**src/rtl/hsv_core_issue_dispatch.sv**
```systemverilog
// Issue/dispatch stage: RAW/WAW hazard check against a 32-entry pending-register
// scoreboard, then routing of each accepted instruction into one of N_PORTS FIFOs.
module hsv_core_issue_dispatch #(
    parameter int N_PORTS    = 4,
    parameter int DATA_WIDTH = 128,
    parameter int DEPTH      = 2,
    localparam int PW        = (N_PORTS > 1) ? $clog2(N_PORTS) : 1
) (
    input  logic                          clk_core,
    input  logic                          rst_core_n,
    input  logic                          flush_req,
    output logic                          flush_ack,
    input  logic [DATA_WIDTH-1:0]         in_data,
    input  logic [PW-1:0]                 in_port,
    input  logic [4:0]                    in_rs1,
    input  logic [4:0]                    in_rs2,
    input  logic [4:0]                    in_rd,
    input  logic                          in_rs1_used,
    input  logic                          in_rs2_used,
    input  logic                          in_rd_we,
    input  logic                          valid_i,
    output logic                          ready_o,
    output logic [N_PORTS*DATA_WIDTH-1:0] out_data,
    output logic [N_PORTS-1:0]            out_valid_o,
    input  logic [N_PORTS-1:0]            out_ready_i,
    input  logic [31:0]                   commit_mask,
    output logic [31:0]                   pending_mask,
    output logic                          illegal_port_o
);

    localparam int AW   = $clog2(DEPTH);
    localparam int CW   = AW + 1;
    localparam int NSEL = 1 << PW;

    logic [31:0]        pending_q, pending_d, set_vec;
    logic               flush_ack_q, illegal_q;
    logic [NSEL-1:0]    port_legal, full_ext;
    logic [N_PORTS-1:0] full, push, pop;
    logic               hazard, illegal_port, accept;

    // Port indices that decode past N_PORTS are accepted and dropped.
    for (genvar i = 0; i < NSEL; i++) begin : g_legal
        assign port_legal[i] = (i < N_PORTS);
    end

    always_comb begin
        full_ext              = '0;
        full_ext[N_PORTS-1:0] = full;
    end

    assign hazard       = (in_rs1_used & pending_q[in_rs1])
                        | (in_rs2_used & pending_q[in_rs2])
                        | (in_rd_we    & pending_q[in_rd]);
    assign illegal_port = ~port_legal[in_port];
    assign ready_o      = rst_core_n & ~flush_req & ~hazard & (illegal_port | ~full_ext[in_port]);
    assign accept       = valid_i & ready_o;

    always_comb begin
        set_vec = '0;
        if (accept && !illegal_port && in_rd_we && (in_rd != 5'd0)) begin
            set_vec[in_rd] = 1'b1;
        end
    end

    // A set in the same cycle as a commit of the same register wins.
    always_comb begin
        pending_d = (pending_q & ~commit_mask) | set_vec;
        if (flush_req) begin
            pending_d = '0;
        end
        pending_d[0] = 1'b0;
    end

    always_ff @(posedge clk_core) begin
        if (!rst_core_n) begin
            pending_q   <= '0;
            flush_ack_q <= 1'b0;
            illegal_q   <= 1'b0;
        end else begin
            pending_q   <= pending_d;
            flush_ack_q <= flush_req;
            illegal_q   <= accept & illegal_port;
        end
    end

    assign pending_mask   = pending_q;
    assign flush_ack      = flush_ack_q;
    assign illegal_port_o = illegal_q;

    for (genvar p = 0; p < N_PORTS; p++) begin : g_port
        logic [DATA_WIDTH-1:0] mem_q [DEPTH];
        logic [AW-1:0]         wr_ptr_q, wr_ptr_d, rd_ptr_q, rd_ptr_d;
        logic [CW-1:0]         cnt_q, cnt_d;

        // Full comes from the registered count, so a pop never frees a slot in the same cycle.
        assign full[p]        = (cnt_q == CW'(DEPTH));
        assign out_valid_o[p] = rst_core_n & ~flush_req & (cnt_q != '0);
        assign push[p]        = accept & ~illegal_port & (in_port == PW'(p));
        assign pop[p]         = out_valid_o[p] & out_ready_i[p];
        assign out_data[p*DATA_WIDTH +: DATA_WIDTH] = mem_q[rd_ptr_q];

        always_comb begin
            wr_ptr_d = wr_ptr_q;
            rd_ptr_d = rd_ptr_q;
            cnt_d    = cnt_q;
            if (push[p]) begin
                wr_ptr_d = wr_ptr_q + AW'(1);
            end
            if (pop[p]) begin
                rd_ptr_d = rd_ptr_q + AW'(1);
            end
            case ({push[p], pop[p]})
                2'b10:   cnt_d = cnt_q + CW'(1);
                2'b01:   cnt_d = cnt_q - CW'(1);
                default: cnt_d = cnt_q;
            endcase
            if (flush_req) begin
                wr_ptr_d = '0;
                rd_ptr_d = '0;
                cnt_d    = '0;
            end
        end

        always_ff @(posedge clk_core) begin
            if (!rst_core_n) begin
                wr_ptr_q <= '0;
                rd_ptr_q <= '0;
                cnt_q    <= '0;
            end else begin
                wr_ptr_q <= wr_ptr_d;
                rd_ptr_q <= rd_ptr_d;
                cnt_q    <= cnt_d;
            end
        end

        always_ff @(posedge clk_core) begin
            if (push[p]) begin
                mem_q[wr_ptr_q] <= in_data;
            end
        end
    end

endmodule

```
**config.mk**
```make
export PLATFORM = asap7
export DESIGN_NAME = hsv_core_issue_dispatch
export DESIGN_NICKNAME = d
export VERILOG_FILES = /design/src/rtl/hsv_core_issue_dispatch.sv
export SDC_FILE = /design/constraint.sdc
export NUM_CORES = 1
export LEC_CHECK = 0
export BUFFER_PORTS_ARGS = -buffer_cell BUFx3_ASAP7_75t_R
export CAP_MARGIN = 30
export CORE_MARGIN = 1.5
export CORE_UTILIZATION = 45
export CORNER = WC
export CTS_BUF_LIST = BUFx8_ASAP7_75t_R
export DETAILED_ROUTE_END_ITERATION = 16
export GPL_TIMING_DRIVEN = 0
export PLACE_DENSITY = 0.69
export SLEW_MARGIN = 10
export SYNTH_ARGS = -nofsm -noshare
export SYNTH_HDL_FRONTEND = slang
export SYNTH_SLANG_ARGS = --single-unit
```
**constraint.sdc**
```tcl
# times in ps, capacitances in fF
create_clock -name clk_core -period 610 [get_ports clk_core]
set_clock_uncertainty 20 [all_clocks]
set_input_delay 61 -clock clk_core [delete_from_list [all_inputs] [get_ports clk_core]]
set_output_delay 61 -clock clk_core [all_outputs]
set_load 0.5 [all_outputs]
```
**asap7_excerpts/config.mk**
```make
# Some lines of asap7/config.mk
# The design's config.mk overrides what is set with ?=.
export DONT_USE_CELLS          = *x1p*_ASAP7* *xp*_ASAP7*
export DONT_USE_CELLS          += SDF* ICG*
export PLACE_DENSITY ?= 0.60
export MIN_ROUTING_LAYER       ?= M2
export MIN_CLK_ROUTING_LAYER   ?= M4
export MAX_ROUTING_LAYER       ?= M7
```
**asap7_excerpts/tech.lef**
```lef
# Some lines of asap7/lef/asap7_tech_1x_201209.lef
LAYER M1
  TYPE ROUTING ;
  DIRECTION VERTICAL ;
  PITCH 0.036 ;
  WIDTH 0.018 ;
END M1
LAYER M2
  TYPE ROUTING ;
  DIRECTION HORIZONTAL ;
  WIDTH 0.018 ;
  PITCH 0.045 0.036 ;
END M2
LAYER M3
  TYPE ROUTING ;
  DIRECTION VERTICAL ;
  PITCH 0.036 ;
  WIDTH 0.018 ;
END M3
LAYER M4
  TYPE ROUTING ;
  DIRECTION HORIZONTAL ;
  PITCH 0.048 ;
  WIDTH 0.024 ;
END M4
LAYER M5
  TYPE ROUTING ;
  DIRECTION VERTICAL ;
  PITCH 0.048 ;
  WIDTH 0.024 ;
END M5
LAYER M6
  TYPE ROUTING ;
  DIRECTION HORIZONTAL ;
  PITCH 0.064 ;
  WIDTH 0.032 ;
END M6
LAYER M7
  TYPE ROUTING ;
  DIRECTION VERTICAL ;
  PITCH 0.064 ;
  WIDTH 0.032 ;
  TYPE ROUTING ;
  DIRECTION VERTICAL ;
END M7
# Some lines of asap7/lef/asap7sc7p5t_28_R_1x_220121a.lef
SITE asap7sc7p5t
  CLASS CORE ;
  SIZE 0.054 BY 0.270 ;
END asap7sc7p5t
```
**asap7_excerpts/setRC.tcl**
```tcl
# Some lines of asap7/setRC.tcl
# Resistance in kohm and capacitance in fF, per um of wire. Final timing uses extracted values instead.
set_layer_rc -layer M2 -resistance 4.62311E-02 -capacitance 1.84542E-01
set_layer_rc -layer M3 -resistance 3.63251E-02 -capacitance 1.53955E-01
set_layer_rc -layer M4 -resistance 2.03083E-02 -capacitance 1.89434E-01
set_layer_rc -layer M5 -resistance 1.93005E-02 -capacitance 1.71593E-01
set_layer_rc -layer M6 -resistance 1.18619E-02 -capacitance 1.76146E-01
set_layer_rc -layer M7 -resistance 1.25311E-02 -capacitance 1.47030E-01
set_wire_rc -signal -resistance 3.23151E-02 -capacitance 1.73323E-01
set_wire_rc -clock -resistance 5.13971E-02 -capacitance 1.44549E-01
```
**asap7_excerpts/cells.lib**
```liberty
/* An excerpt, not the whole library; the values are those that the flow read. It holds, for a
   selection of cell families, the type with the most instances after synthesis. It also covers part
   of the worst setup path after synthesis. Some of that path's arcs have their delay table, in
   full. Of an arc's conditions, only those that set its delay on the path are kept. All files have
   the units and conditions of the first. Other cells, attributes and tables are omitted. */
/* asap7/lib/NLDM/asap7sc7p5t_INVBUF_RVT_SS_nldm_220122.lib.gz */
library (asap7sc7p5t_INVBUF_RVT_SS_nldm_211120) {
  delay_model : table_lookup;
  capacitive_load_unit (1,ff);
  leakage_power_unit : "1pW";
  time_unit : "1ps";
  voltage_unit : "1V";
  nom_temperature : 100;
  nom_voltage : 0.63;
  operating_conditions (PVT_0P63V_100C) {
    process : 1;
    temperature : 100;
    voltage : 0.63;
  }
  lu_table_template (delay_template_7x7_x1) {
    variable_1 : input_net_transition;
    variable_2 : total_output_net_capacitance;
  }
  cell (BUFx3_ASAP7_75t_R) {
    area : 0.08748;
    pin (Y) {
      direction : output;
      function : "A";
      max_capacitance : 92.16;
      timing () {
        related_pin : "A";
        timing_sense : positive_unate;
        timing_type : combinational;
        cell_fall (delay_template_7x7_x1) {
          index_1 ("5, 10, 20, 40, 80, 160, 320");
          index_2 ("1.44, 2.88, 5.76, 11.52, 23.04, 46.08, 92.16");
          values ( \
            "24.8193, 28.1881, 33.8516, 43.8214, 62.7618, 100.097, 174.548", \
            "26.432, 29.8185, 35.4588, 45.4512, 64.3912, 101.754, 176.216", \
            "30.0864, 33.4763, 39.1304, 49.1311, 68.0859, 105.434, 179.877", \
            "37.0392, 40.4033, 46.0787, 56.0753, 74.8951, 112.239, 186.67", \
            "47.6339, 51.3206, 57.2445, 67.4644, 86.3942, 123.388, 197.774", \
            "61.529, 65.5229, 72.0153, 82.5057, 101.724, 138.992, 212.794", \
            "79.2514, 83.8899, 91.0093, 102.165, 121.673, 158.937, 233.361" \
          );
        }
      }
    }
    pin (A) {
      direction : input;
      capacitance : 0.587707;
      rise_capacitance : 0.587656;
      fall_capacitance : 0.587707;
    }
  }
}
/* asap7/lib/NLDM/asap7sc7p5t_OA_RVT_SS_nldm_211120.lib.gz */
library (asap7sc7p5t_OA_RVT_SS_nldm_211120) {
  lu_table_template (delay_template_7x7_x1) {
    variable_1 : input_net_transition;
    variable_2 : total_output_net_capacitance;
  }
  cell (OA211x2_ASAP7_75t_R) {
    area : 0.11664;
    pin (Y) {
      direction : output;
      function : "(A1 * B * C) + (A2 * B * C)";
      max_capacitance : 92.16;
      timing () {
        related_pin : "C";
        timing_sense : positive_unate;
        timing_type : combinational;
        when : "(A1 * A2 * B)";
        cell_fall (delay_template_7x7_x1) {
          index_1 ("5, 10, 20, 40, 80, 160, 320");
          index_2 ("1.44, 2.88, 5.76, 11.52, 23.04, 46.08, 92.16");
          values ( \
            "55.3076, 61.622, 71.4805, 87.7391, 116.997, 173.55, 285.534", \
            "56.8892, 63.1709, 73.0247, 89.2667, 118.586, 175.052, 287.016", \
            "60.2558, 66.5479, 76.3532, 92.6877, 122.004, 178.452, 290.452", \
            "67.6786, 73.9354, 83.786, 100.105, 129.462, 185.945, 297.911", \
            "82.7357, 88.9136, 98.7675, 115.105, 144.441, 200.895, 312.886", \
            "109.168, 115.834, 126.065, 142.508, 171.878, 228.248, 340.224", \
            "146.833, 154.321, 165.662, 183.218, 213.314, 269.73, 381.673" \
          );
        }
      }
    }
    pin (A1) {
      direction : input;
      capacitance : 0.452518;
      rise_capacitance : 0.450054;
      fall_capacitance : 0.452518;
    }
    pin (A2) {
      direction : input;
      capacitance : 0.481403;
      rise_capacitance : 0.481403;
      fall_capacitance : 0.480953;
    }
    pin (B) {
      direction : input;
      capacitance : 0.364942;
      rise_capacitance : 0.364942;
      fall_capacitance : 0.359935;
    }
    pin (C) {
      direction : input;
      capacitance : 0.375156;
      rise_capacitance : 0.375156;
      fall_capacitance : 0.368269;
    }
  }
  cell (OA21x2_ASAP7_75t_R) {
    area : 0.10206;
    leakage_power () {
      value : 2495.68;
    }
    pin (Y) {
      direction : output;
      function : "(A1 * B) + (A2 * B)";
      max_capacitance : 92.16;
    }
    pin (A1) {
      direction : input;
      capacitance : 0.513005;
      rise_capacitance : 0.508331;
      fall_capacitance : 0.513005;
    }
    pin (A2) {
      direction : input;
      capacitance : 0.542924;
      rise_capacitance : 0.542924;
      fall_capacitance : 0.542145;
    }
    pin (B) {
      direction : input;
      capacitance : 0.531608;
      rise_capacitance : 0.531608;
      fall_capacitance : 0.525547;
    }
  }
}
/* asap7/lib/NLDM/asap7sc7p5t_SEQ_RVT_SS_nldm_220123.lib */
library (asap7sc7p5t_SEQ_RVT_SS_nldm_220123) {
  cell (DFFHQNx1_ASAP7_75t_R) {
    area : 0.2916;
    leakage_power () {
      value : 3148.24;
    }
    pin (QN) {
      direction : output;
      function : "IQN";
      max_capacitance : 46.08;
    }
    pin (CLK) {
      direction : input;
      capacitance : 0.446638;
      rise_capacitance : 0.446567;
      fall_capacitance : 0.446638;
    }
    pin (D) {
      direction : input;
      capacitance : 0.524726;
      rise_capacitance : 0.524726;
      fall_capacitance : 0.518657;
    }
    ff (IQN,IQNN) {
      clocked_on : "CLK";
      next_state : "!D";
    }
  }
}
/* asap7/lib/NLDM/asap7sc7p5t_SIMPLE_RVT_SS_nldm_211120.lib.gz */
library (asap7sc7p5t_SIMPLE_RVT_SS_nldm_211120) {
  cell (NAND2x1_ASAP7_75t_R) {
    area : 0.08748;
    leakage_power () {
      value : 1019.9;
    }
    pin (Y) {
      direction : output;
      function : "(!A) + (!B)";
      max_capacitance : 46.08;
    }
    pin (A) {
      direction : input;
      capacitance : 0.924899;
      rise_capacitance : 0.924899;
      fall_capacitance : 0.89242;
    }
    pin (B) {
      direction : input;
      capacitance : 0.924444;
      rise_capacitance : 0.924352;
      fall_capacitance : 0.924444;
    }
  }
}
```
## Cells and area after synthesis, for the excerpt's cell types

Instances and area:

| cell | number | area of all instances (um^2) |
|---|---|---|
| OA21x2 | 1,301 | 132.780 |
| DFFHQNx1 | 1,076 | 313.762 |
| NAND2x1 | 815 | 71.296 |
| BUFx3 | 83 | 7.261 |
| OA211x2 | 31 | 3.616 |
| types not in the excerpt (29) | 2,238 | 179.115 |
| total | 5,544 | 707.830 |

## Cell delays on the worst setup path before layout

No wires, ideal clock.

- Path kind: reg-to-reg
- Launch clock arrival: 0.0 ps

Arc by arc:

| cell | pins | transitions | input transition (ps) | fanout | load (fF) | arc delay (ps) | arrival at the output (ps) |
|---|---|---|---|---|---|---|---|
| DFFHQNx1 | CLK->QN | rise->rise | 0.0 | 5 | 3.88 | 94.6 | 94.6 |
| NAND2x1 | A->Y | rise->fall | 72.1 | 1 | 0.37 | 19.8 | 114.4 |
| OA211x2 | C->Y | fall->fall | 16.5 | 1 | 0.51 | 55.0 | 169.4 |
| OA21x2 | A1->Y | fall->fall | 19.8 | 1 | 0.51 | 36.4 | 205.8 |
| OR4x1 | C->Y | fall->fall | 13.2 | 1 | 0.37 | 54.4 | 260.1 |
| OA211x2 | C->Y | fall->fall | 18.7 | 3 | 1.38 | 59.5 | 319.7 |
| OR5x1 | D->Y | fall->fall | 24.2 | 2 | 1.62 | 81.8 | 401.5 |
| BUFx6f | A->Y | fall->fall | 36.3 | 10 | 10.33 | 42.3 | 443.8 |
| OR3x1 | C->Y | fall->fall | 24.8 | 1 | 0.59 | 46.2 | 490.0 |
| BUFx3 | A->Y | fall->fall | 17.6 | 5 | 5.42 | 37.6 | 527.5 |
| BUFx12f | A->Y | fall->fall | 25.4 | 10 | 21.75 | 39.6 | 567.1 |
| BUFx12f | A->Y | fall->fall | 27.1 | 10 | 9.24 | 33.6 | 600.7 |
| NAND2x1 | B->Y | fall->rise | 16.1 | 1 | 0.53 | 14.9 | 615.6 |
| OA21x2 | B->Y | rise->rise | 26.2 | 1 | 0.52 | 33.1 | 648.7 |

- Data arrival time: 648.7 ps
- Data required time: 561.8 ps
- Path slack: -86.9 ps

==> metrics.md <==
| Metric | Value |
|---|---|
| Status | `complete, but fails checks` |
| Violated checks | `setup timing` |
| Synth warn | `1` |
| Worst path slowest cell | `DFFHQNx1` |
| TritonCTS Buffers | `about 140` |
| DIE AREA | `~0.0018 mm²` |
| Slew at the pin with the worst max-slew slack | `~200 ps` |
| Hold Vio Cnt, Final | `0` |
| Routed wl M3 | `approximately 11000 µm` |
| Routed WL | `roughly 23000 µm` |
| Compound-cell area share of the yosys netlist | `23.61%` |
| Hold Crit Class | `primary input to register` |
| Setup_tns | `-152521 ps` |
| Adder-cell share of the synthesized area | `0%` |
| Slew HR | `between 30% and 40%` |
| Post-DP HPWL | `roughly 16000 µm` |
| Cell Rows | `146` |
| CP startpoint kind | `register` |
| PnR Total Power | `between 0.005 and 0.006 W` |
| M4 routed WL | `3126 µm` |
| Clock Sinks | `1076` |
| Worst path arrival time | `896 ps` |
| Max Slew Vio Count | `0` |
| Crit-path leading delay family | `simple AND/OR/NAND/NOR gates` |
| # IOs | `739` |
| Routability Congestion | `~0.6` |
| Chip height | `about 43 µm` |
| CP max stage delay | `about 110 ps` |
| WL/cell | `between 3 and 4 µm` |
| M2 Wirelength | `8322 µm` |
| P_leak | `11600 nW` |
| RSZ-0062 raised after global routing | `true` |
| Period utilization | `128.1%` |
| Final min period | `just under 800 ps` |
| First-pass GRT wire length | `~32000 µm` |
| H-tree Lvls | `4` |
| Ant diodes | `0` |
| Worst VDD drop | `roughly 2.1 mV` |
| Starting Density | `a little under half` |
| Dpl cell area | `a little under 800 µm²` |
| Setup-failing EPs final | `roughly 1400` |
| Yosys reg bits | `1076` |
| Post-synthesis sequential area ratio | `about 44%` |
| CP Capture Type | `register` |
| Buffers & Inverters on Critical Path | `4` |
| Drt first pass iters | `4` |
| Post-synth ARST share | `0%` |
| Root buf cell | `BUFx8` |
| Share of layout cells above drive strength 1 | `between 40% and 50%` |
| Initial DRC count | `between 1000 and 1500` |
| DRC | `0` |
| WS Path Type | `register to register` |
| Crit path cell chain | `NAND2x1 -> OA211x2 -> OA211x2 -> OR4x1 -> OA31x2 -> OR5x1 -> BUFx6f -> OR3x1 -> BUFx3 -> BUFx12f -> BUFx12f -> NAND2x1 -> OA21x2` |
| Die W | `roughly 43 µm` |
| Total power divided by cell area | `approximately 5800 mW/mm²` |
| CTS Buffer Depth | `3` |
| CTS tree | `done` |
| GRT Total Usage | `~14%` |
| Synth Instances | `about 5500` |
| Via/cell ratio | `~7.7` |
| Core Box Area | `roughly 0.0016 mm²` |
| Number of global-route vias before repair | `50370` |
| Xor/xnor share of the synthesized area | `0.1813%` |
| PortBufs | `between 700 and 800` |
| Routed via count | `approximately 58000` |
| Post-synthesis simple-gate area fraction | `between 20 and 25%` |
| Layout area overhead | `22.58%` |
| Maximum clock rate | `1.280 GHz` |
| Net count, final | `7210` |
| Post-synthesis cell area | `approximately 700 µm²` |
| CTS clk-pin slew, worst paths | `approximately 23 ps` |
| Required time worst endpoint | `725 ps` |
| Unique masters post-synth | `34` |
| Fill cells | `between 7000 and 8000` |
| Maxcap violations | `0` |
| Final WS setup | `-171.1 ps` |
| Largest family of logic cells by synthesized area | `compound AO/OA/AOI/OAI gates` |
| Post-route ant nets | `0` |
| Main synth FF type | `DFFHQNx1` |
| Finished Cell Area | `867.6 µm²` |
| Global route overflow | `0` |
| Syn_area_per_cell | `0.1277 µm²` |
| Largest net degree at the start of global routing | `17` |
| Worst-Skew Late Latency | `around 160 ps` |
| Worst Path Max Fanout | `11` |
cell type report:
cell class,instances,area [µm²],share of cell area (%)
multi-input combinational,3377,327.2,37.71
sequential,1076,313.8,36.16
timing repair buffer,1338,108.6,12.51
buffer,482,47.28,5.450
clock buffer,172,30.09,3.468
inverter,608,26.64,3.070
tap,366,10.67,1.230
clock inverter,66,3.324,0.3831
tie,2,0.08748,0.01008
layer usage:
layer  vias to the layer above  track usage [%]  part of all wire (%)
M7                           -                0                     0
M6                           0                0                     0
M5                           4            2.772                   3.2
M4                         684            5.745                    14
M3                        4269            28.59                    46
M2                       31550            33.45                    37
M1                       21440                -                     -
cell usage after synthesis, types with 6 or more instances:
| library cell | number | area [µm²] |
|---|---|---|
| AO32x1 | 10 | 1.166 |
| OR5x1 | 6 | 0.6998 |
| OR4x1 | 517 | 52.77 |
| AO21x1 | 285 | 24.93 |
| NAND2x1 | 815 | 71.30 |
| INVx1 | 607 | 26.55 |
| BUFx3 | 83 | 7.261 |
| AND4x1 | 6 | 0.6124 |
| OA21x2 | 1301 | 132.8 |
| DFFHQNx1 | 1076 | 313.8 |
| BUFx6f | 11 | 1.604 |
| OA211x2 | 31 | 3.616 |
| NOR2x1 | 277 | 24.23 |
| AO22x1 | 12 | 1.575 |
| BUFx12f | 22 | 5.774 |
| OAI21x1 | 11 | 1.283 |
| OR3x1 | 21 | 1.837 |
| BUFx2 | 365 | 26.61 |
| AND2x2 | 39 | 3.412 |
| AND3x1 | 20 | 1.750 |
cell usage in the layout, fill, tap and decap left out, types with 3 or more instances in the layout:
cell | netlist | routed
AND2x2 | 39 | 38
AND3x1 | 20 | 20
AND4x1 | 6 | 6
AO21x1 | 285 | 285
AO221x1 | 3 | 3
AO22x1 | 12 | 12
AO32x1 | 10 | 10
AOI211x1 | 3 | 3
BUFx10 | 0 | 3
BUFx12f | 22 | 37
BUFx2 | 365 | 918
BUFx3 | 83 | 799
BUFx4f | 1 | 15
BUFx6f | 11 | 47
BUFx8 | 0 | 172
DFFHQNx1 | 1076 | 1076
INVx1 | 607 | 656
INVx2 | 1 | 9
INVx3 | 0 | 3
INVx4 | 0 | 6
NAND2x1 | 815 | 798
NAND2x2 | 0 | 17
NOR2x1 | 277 | 275
OA211x2 | 31 | 31
OA21x2 | 1301 | 1301
OAI21x1 | 11 | 11
OR2x2 | 4 | 4
OR3x1 | 21 | 21
OR4x1 | 517 | 517
OR5x1 | 6 | 6
XNOR2x2 | 4 | 4
XOR2x2 | 4 | 4
through the flow:
stage	util (%)	hold slack [ps]	worst slack, ps	cells
2_1_floorplan	-	50.63	-70.00	5545
4_1_cts	55.20	0.07741	-164.6	7451
3_3_place_gp	50.19	76.24	-251.1	6642
5_1_grt	55.53	0.1297	-181.1	7487
3_5_place_dp	50.19	76.87	-250.9	6642
6_report	55.53	13.44	-171.1	7487
final timing paths:
check,startpoint,to,slack (ps),depth (start not counted)
max,pending_mask[3],g_port[0].mem_q[0][95],-171,13
min,in_data[46],g_port[2].mem_q[0][46],13,5
max reg2reg,pending_mask[3],g_port[0].mem_q[0][95],-171,13
min reg2reg,g_port[3].rd_ptr_q,register,77,1
where the power goes:
part,internal (W),switching (W),total [W]
Sequential,0.00206,0.000188,0.00225
Combinational,0.000910,0.000499,0.00142
Clock,0.000762,0.000600,0.00136
Total,0.00373,0.00129,0.00503
sequential cells by signal, indices dropped and copies added, names as in the netlist, named ones only:
signal and count:
g_port.mem_q 1024, g_port.cnt_q 8, pending_mask 31, g_port.wr_ptr_q 4, flush_ack 1, g_port.rd_ptr_q 4
worst reg2reg max path, stage by stage, from the launching register on:
cell and delay [ps]:
DFFHQNx1 105, NAND2x1 22, OA211x2 53, OA211x2 49, OR4x1 61, OA31x2 43
OR5x1 94, BUFx6f 50, OR3x1 49, BUFx3 39, BUFx12f 40, BUFx12f 79
NAND2x1 22, OA21x2 34
cells by family after synthesis:
| family | Yosys count |
|---|---|
| buffers and inverters | 1090 |
| AND/OR/NAND/NOR | 1708 |
| AO/OA/AOI/OAI | 1661 |
| flip-flops | 1076 |
| other | 1 |
| XOR/XNOR | 8 |
repair_timing:
action,4_1_cts,5_1_grt
cloned,0,2
hold buffers,566,28
endpoints found under the hold margin,1069,62
resized for setup,129,67
setup endpoints to repair,1428,1487
setup buffers,5,6
pin swaps,1,0
Note: power is estimated with default switching activity, not from simulation.
